--- config.mk ---
export PLATFORM = asap7
export DESIGN_NAME = tick_divider_multi
export DESIGN_NICKNAME = d
export VERILOG_FILES = /design/src/rtl/tick_div_pkg.sv /design/src/rtl/tick_div_channel.sv /design/src/rtl/tick_divider_multi.sv
export SDC_FILE = /design/constraint.sdc
export NUM_CORES = 1
export LEC_CHECK = 0
export BUFFER_PORTS_ARGS = -buffer_cell BUFx2_ASAP7_75t_R
export CORE_AREA = 1 1 29 18
export CORNER = WC
export CTS_BUF_LIST = BUFx16f_ASAP7_75t_R
export CTS_CLUSTER_DIAMETER = 20
export CTS_CLUSTER_SIZE = 12
export DETAILED_ROUTE_END_ITERATION = 8
export DIE_AREA = 0 0 30 19
export HOLD_SLACK_MARGIN = 15.0
export PLACE_DENSITY = 0.7
export SLEW_MARGIN = 20
export SYNTH_ARGS = -nofsm -noshare
export SYNTH_HDL_FRONTEND = slang
export SYNTH_SLANG_ARGS = --single-unit
--- constraint.sdc ---
# times in ps, capacitances in fF
create_clock -name Clock -period 940 [get_ports Clock]
set_clock_uncertainty 20 [all_clocks]
set_input_delay 47 -clock Clock [delete_from_list [all_inputs] [get_ports Clock]]
set_output_delay 47 -clock Clock [all_outputs]
set_load 3 [all_outputs]
--- src/rtl/tick_div_pkg.sv ---
// rtl/tick_div_pkg.sv - shared types and constants for the multi-channel tick divider
package tick_div_pkg;

    // Per-channel output shape
    typedef enum logic {
        TICK_PULSE  = 1'b0,
        TICK_SQUARE = 1'b1
    } tick_mode_e;

    localparam int unsigned SYS_CLK_HZ       = 50_000_000;
    localparam int unsigned DEFAULT_DIV_1KHZ = 50_000;

    // Width of a channel select; a single channel still gets a 1-bit select
    function automatic int sel_width(input int channels);
        return (channels > 1) ? $clog2(channels) : 1;
    endfunction

endpackage

--- src/rtl/tick_div_channel.sv ---
// rtl/tick_div_channel.sv - one divider channel: counter, active/shadow divisor, tick output
//
// Ports:
//   clk_i, rst_ni   clock, asynchronous active-low reset
//   en_i            run enable; low holds the counter at 0 and the tick low
//   mode_i          0 = single-cycle pulse, 1 = square wave
//   sync_i          force a wrap (phase alignment); tie low when unused
//   wr_i            accepted divisor write for this channel
//   wr_div_i        divisor carried by the write (already checked non-zero)
//   tick_o          registered tick
module tick_div_channel
    import tick_div_pkg::*;
#(
    parameter int WIDTH       = 16,
    parameter int DEFAULT_DIV = DEFAULT_DIV_1KHZ
) (
    input  logic             clk_i,
    input  logic             rst_ni,
    input  logic             en_i,
    input  logic             mode_i,
    input  logic             sync_i,
    input  logic             wr_i,
    input  logic [WIDTH-1:0] wr_div_i,
    output logic             tick_o
);

    localparam logic [WIDTH-1:0] DIV_RST = WIDTH'(DEFAULT_DIV);
    localparam logic [WIDTH-1:0] ONE     = WIDTH'(1);

    logic [WIDTH-1:0] q_q, q_d;      // position inside the current period
    logic [WIDTH-1:0] d_q, d_d;      // active divisor
    logic [WIDTH-1:0] s_q, s_d;      // shadow divisor waiting for the next wrap
    logic             p_q, p_d;      // shadow holds a value not yet applied
    logic             tick_q, tick_d;

    tick_mode_e mode;
    logic       terminal;

    assign mode     = tick_mode_e'(mode_i);
    // d_q is never 0, so d_q-1 never underflows
    assign terminal = (q_q == d_q - ONE);

    always_comb begin
        q_d    = q_q;
        d_d    = d_q;
        s_d    = s_q;
        p_d    = p_q;
        tick_d = 1'b0;

        if (sync_i || !en_i) begin
            // Forced wrap: restart the period and take any pending divisor now
            q_d    = '0;
            tick_d = 1'b0;
            if (p_q) begin
                d_d = s_q;
                p_d = 1'b0;
            end
        end else begin
            if (mode == TICK_SQUARE) begin
                tick_d = (q_q < (d_q >> 1));
            end else begin
                tick_d = terminal;
            end

            if (terminal) begin
                q_d = '0;
                if (p_q) begin
                    d_d = s_q;
                    p_d = 1'b0;
                end
            end else begin
                q_d = q_q + ONE;
            end
        end

        // A write on a wrap cycle lands after the wrap consumed the old shadow,
        // so the new value pends until the following wrap.
        if (wr_i) begin
            s_d = wr_div_i;
            p_d = 1'b1;
        end
    end

    always_ff @(posedge clk_i or negedge rst_ni) begin
        if (!rst_ni) begin
            q_q    <= '0;
            d_q    <= DIV_RST;
            s_q    <= DIV_RST;
            p_q    <= 1'b0;
            tick_q <= 1'b0;
        end else begin
            q_q    <= q_d;
            d_q    <= d_d;
            s_q    <= s_d;
            p_q    <= p_d;
            tick_q <= tick_d;
        end
    end

    assign tick_o = tick_q;

endmodule

--- src/rtl/tick_divider_multi.sv ---
// rtl/tick_divider_multi.sv - multi-channel programmable tick divider with write decode
//
// Optional feature macro: TICK_DIVIDER_SYNC_EN (adds the Sync input).
//
// Ports:
//   Clock, Reset_n   system clock, asynchronous active-low reset
//   Enable[C]        per-channel run enable
//   Mode[C]          per-channel mode: 0 = pulse, 1 = square
//   WrEn             divisor write strobe
//   WrSel            target channel of the write
//   WrDiv            new divisor value
//   Sync             (TICK_DIVIDER_SYNC_EN only) restart every channel's period
//   WrAck            one-cycle pulse: write accepted
//   WrErr            one-cycle pulse: write rejected (zero divisor or bad channel)
//   Tick[C]          per-channel registered tick
module tick_divider_multi
    import tick_div_pkg::*;
#(
    parameter  int CHANNELS    = 4,
    parameter  int WIDTH       = 16,
    parameter  int DEFAULT_DIV = DEFAULT_DIV_1KHZ,
    localparam int SEL_W       = sel_width(CHANNELS)
) (
    input  logic                Clock,
    input  logic                Reset_n,
    input  logic [CHANNELS-1:0] Enable,
    input  logic [CHANNELS-1:0] Mode,
    input  logic                WrEn,
    input  logic [SEL_W-1:0]    WrSel,
    input  logic [WIDTH-1:0]    WrDiv,
`ifdef TICK_DIVIDER_SYNC_EN
    input  logic                Sync,
`endif
    output logic                WrAck,
    output logic                WrErr,
    output logic [CHANNELS-1:0] Tick
);

    // One extra bit so CHANNELS itself is representable when it is a power of two
    localparam logic [SEL_W:0] SEL_LIM = (SEL_W + 1)'(CHANNELS);

    logic sync;
    logic sel_ok;
    logic div_ok;
    logic wr_ok;
    logic wr_ack_q, wr_err_q;

`ifdef TICK_DIVIDER_SYNC_EN
    assign sync = Sync;
`else
    assign sync = 1'b0;
`endif

    assign sel_ok = ({1'b0, WrSel} < SEL_LIM);
    assign div_ok = |WrDiv;
    assign wr_ok  = WrEn && sel_ok && div_ok;

    // Ack and error are mutually exclusive by construction and last one cycle
    always_ff @(posedge Clock or negedge Reset_n) begin
        if (!Reset_n) begin
            wr_ack_q <= 1'b0;
            wr_err_q <= 1'b0;
        end else begin
            wr_ack_q <= wr_ok;
            wr_err_q <= WrEn && !wr_ok;
        end
    end

    assign WrAck = wr_ack_q;
    assign WrErr = wr_err_q;

    for (genvar i = 0; i < CHANNELS; i++) begin : g_ch
        logic ch_wr;

        assign ch_wr = wr_ok && (WrSel == SEL_W'(i));

        tick_div_channel #(
            .WIDTH       (WIDTH),
            .DEFAULT_DIV (DEFAULT_DIV)
        ) u_ch (
            .clk_i    (Clock),
            .rst_ni   (Reset_n),
            .en_i     (Enable[i]),
            .mode_i   (Mode[i]),
            .sync_i   (sync),
            .wr_i     (ch_wr),
            .wr_div_i (WrDiv),
            .tick_o   (Tick[i])
        );
    end

endmodule

==> run_results.csv <==
group,metric,value,unit
floorplan,start_util,44.63,%
clock_tree,clk_pin_slew,16,ps
worst_hold_path,worstHoldPathType,"in -> reg",
floorplan,dieArea,570.0,µm²
critical_path,r2r-end,"g_ch[2].u_ch.q_q[7]",
global_route,grt_max_degree,67,
sta,setup_slack,159.1,ps
yosys,avgSynthCellArea,0.1355,µm²
power_and_ir_drop,power_switching,0.0002286,W
place,dpl.cell_count,1803,
power_and_ir_drop,p_comb_share,35.7,%
sta,slew_viol_final,0,
sta,slew_headroom,26.17,%
clock_tree,cts.sinks,202,
layout,final_cells,1880,
detailed_routing,antenna_left,0,
detailed_routing,drt_wl_total,4.464,mm
critical_path,startpoint_type,"flop",
critical_path,reg2reg_depth,8,
yosys,synth_cells,1542,
power_and_ir_drop,seqPwrFrac,33.8,%
detailed_routing,m4_length,634,µm
power_and_ir_drop,p_leak,2137,nW
critical_path,worst-path-buf-inv,1,
global_route,track_usage,9.193,%
critical_path,r2r-start,"g_ch[2].u_ch.d_q[1]",
layout,nNetsFinal,1753,
detailed_routing,drt_iter0_drc,498,
power_and_ir_drop,finalPower,0.0006478,W
floorplan,io_pins,35,
yosys,ys_seq_area_share,36.65,%
power_and_ir_drop,netSwitchingFraction,35.29,%
floorplan,core,468.3,µm²
sta,report.final.hold_viol_count,0,
power_and_ir_drop,p_int,0.0004170,W
critical_path,cp_slowest_cell,"AND4x1",
place,pre_cts_ws,170.0,ps
place,globalplace.congestion,0.5690,
critical_path,cp-end-kind,"flop",
clock_tree,cts_tree,"done",
worst_hold_path,hold_path.startpoint,"Mode[3]",
yosys,synth-seq-cells,202,
detailed_routing,m3_length,1.982,mm
sta,max_freq,1.281,GHz
yosys,synth.cell_area,209.0,µm²
job,max_cap_violations,0,
run_status,status,"finished, final reports clean",
place,hpwl,2.973,mm
sta,rsz0062_at_grt,"no",
clock_tree,cts_root_buffer,"BUFx16f",
floorplan,die_x,30,µm
detailed_routing,wl_per_cell,2.374,µm
layout,drive_gt1_share,24.77,%
worst_hold_path,hold_end,"g_ch[3].u_ch.tick_o",
clock_tree,numCtsBuffers,20,
critical_path,required,983,ps
worst_hold_path,min_path_cells,5,
layout,fin_util,48.15,%
power_and_ir_drop,clockPowerShare,30.5,%
critical_path,worst_path_largest_cell_delay,144,ps
global_route,grt_pass1_wl,6.939,mm
place,place.port_buffers,34,
floorplan,rows,62,
detailed_routing,wl_m2,1.739,mm
detailed_routing,routed_via_density,8.091,
yosys,ys_warn_count,1,
global_route,grt_pass1_vias,13290,
critical_path,crit_arrival,824,ps
clock_tree,cts.path.max_buffers,3,
sta,setup_violations,0,
sta,finalCritPeriodShare,83.07,%
detailed_routing,drc,0,
clock_tree,htree_levels,1,
critical_path,crit_type,"reg -> reg",
layout,area_growth,7.898,%
global_route,grt_overflow_total,0,
sta,worst_pin_slew,236.3,ps
yosys,synth_cell_types,46,
power_and_ir_drop,p_per_area,2873,nW/µm²
critical_path,cp_common_cell,"AND4x1",
sta,tns,0,ps
sta,final.min_clock_period,780.9,ps
power_and_ir_drop,ir_worst_vdd,1588,µV
layout,diodes,0,
critical_path,worstPathCellList,"AND4x1 > AND4x1 > OA211x2 > AO221x1 > OR3x1 > BUFx3 > OR2x2 > AND4x1",
critical_path,crit_family,"simple AND/OR/NAND/NOR gates",
detailed_routing,vias,15210,
detailed_routing,dr.pass1.iters,4,
critical_path,crit_fanout,33,
floorplan,die-height,19,µm
critical_path,reg2reg_slack,159,ps
clock_tree,clk_latency,99,ps
[per-layer routing]
metal	up-vias	global-route usage [%]	share of wire, %
M1	5531	-	-
M2	8489	24.43	39
M3	1088	16.32	44
M4	99	3.164	14
M5	4	1.471	2.3
M6	0	0	0.11
M7	-	0	0
[cell type report]
class,instances,area (µm²)
flip-flops and latches,202,76.57
fillers,2333,242.8
clock inverters,1,0.05832
inverters,152,6.648
multi-input cells,1035,113.4
repair buffers,111,8.617
tie cells,202,8.835
clock buffers,21,6.736
well taps,156,4.549
[sequential cells by signal, indices dropped and copies added, names as in the netlist]
name	count
WrAck	1
WrErr	1
g_ch.u_ch.tick_o	4
g_ch.u_ch.s_q	64
g_ch.u_ch.p_q	4
g_ch.u_ch.q_q	64
g_ch.u_ch.d_q	64
[synthesized netlist by cell type, drive strengths merged]
library cell / n / area (µm²)
AO22: 13 / 1.706
OA33: 1 / 0.1458
OR5: 24 / 2.916
OA22: 8 / 1.166
OR4: 61 / 6.240
NAND3: 39 / 6.255
DFFASRHQN: 202 / 76.57
NAND2: 115 / 10.12
AO222: 1 / 0.1750
AO221: 5 / 0.7290
AND5: 26 / 3.208
AO21: 89 / 7.786
MAJ: 15 / 1.968
AOI21: 11 / 1.283
OR3: 63 / 5.511
OAI22: 4 / 0.5832
AOI211: 19 / 3.324
AND3: 111 / 9.710
INV: 152 / 6.648
BUF: 152 / 12.26
OA31: 1 / 0.2187
AOI22: 5 / 0.7290
AND4: 67 / 6.867
OA21: 22 / 2.245
NOR3: 3 / 0.4811
AND2: 68 / 5.949
AO32: 3 / 0.3499
NOR2: 59 / 5.161
OAI21: 23 / 2.683
AOI221: 15 / 3.062
OA221: 1 / 0.2333
TIEHI: 1 / 0.04374
XNOR2: 62 / 9.944
XOR2: 34 / 5.453
OA222: 3 / 0.5249
OA211: 38 / 4.432
OR2: 26 / 2.274
[logic make-up after synthesis]
kind of cell / after synthesis / share of synthesized area, %
other: 1 / 0.02093
and+or+nand+nor: 662 / 30.96
xor gates and xnor gates: 96 / 7.368
DFF: 202 / 36.65
adders and majority gates: 15 / 0.9419
buffers and inverters: 304 / 9.050
AOI/OAI and AO/OA: 262 / 15.02
[power groups by stage]
stage	clock, W	sequential, W	combinational, W
floorplan	0	0.000201	0.000227
global placement	0	0.000220	0.000219
detailed placement	0	0.000221	0.000222
CTS	0.000199	0.000219	0.000227
global route	0.000206	0.000221	0.000242
finish	0.000197	0.000219	0.000231
[cells in the final DEF, fill, tap and decap left out, types with 8 or more instances in the layout]
cell,Yosys,final
BUFx16f,0,21
AO22x1,13,13
AND2x2,68,68
OR2x2,26,26
AO21x1,89,88
OA21x2,22,22
DFFASRHQNx1,202,202
XNOR2x2,62,62
OR5x1,16,16
OR4x1,60,60
OAI21x1,23,23
OR3x1,63,63
XOR2x2,34,34
BUFx2,129,101
OA211x2,38,38
NAND2x1,114,114
NAND3x1,39,39
AND3x1,111,111
AOI211x1,19,19
AND5x1,25,25
TIEHIx1,1,202
AOI221x1,15,15
OR5x2,8,8
INVx1,152,152
AND4x1,65,65
MAJx2,15,15
OA22x2,8,8
NOR2x1,59,59
AOI21x1,11,11
[how the worst max path moves through the flow]
| stage | from | cells after the start | slack (ps) | to |
|---|---|---|---|---|
| floorplan | g_ch[1].u_ch.d_q[3] | 9 | 275 | g_ch[1].u_ch.d_q[14] |
| global placement | g_ch[2].u_ch.d_q[2] | 8 | 187 | g_ch[2].u_ch.q_q[2] |
| detailed placement | g_ch[1].u_ch.d_q[0] | 7 | 170 | g_ch[1].u_ch.q_q[10] |
| CTS | g_ch[1].u_ch.d_q[0] | 7 | 166 | g_ch[1].u_ch.q_q[6] |
| global route | g_ch[2].u_ch.d_q[2] | 8 | 143 | g_ch[2].u_ch.q_q[7] |
| finish | g_ch[2].u_ch.d_q[1] | 8 | 159 | g_ch[2].u_ch.q_q[7] |
[stage by stage]
step	area, µm²	hold WS [ps]
floorplan	217.8	-15.84
global placement	214.5	49.78
detailed placement	214.5	50.15
CTS	225.2	16.43
global route	225.5	19.19
finish	225.5	17.70
[worst reg2reg max path: cells and delay by family, from the launching register on]
family                 cells  stage delay, ps
AOI/OAI and AO/OA          2              74
and+or+nand+nor            5             433
buffers and inverters      1              84
DFF                        1             135
[repair_timing]
item | CTS | global route
hold endpoints to repair | 120 | 0
setup buffers | 0 | 0
hold buffers | 53 | 0
endpoints found under the setup margin | 0 | 0
(Power assumes the default switching activity.)
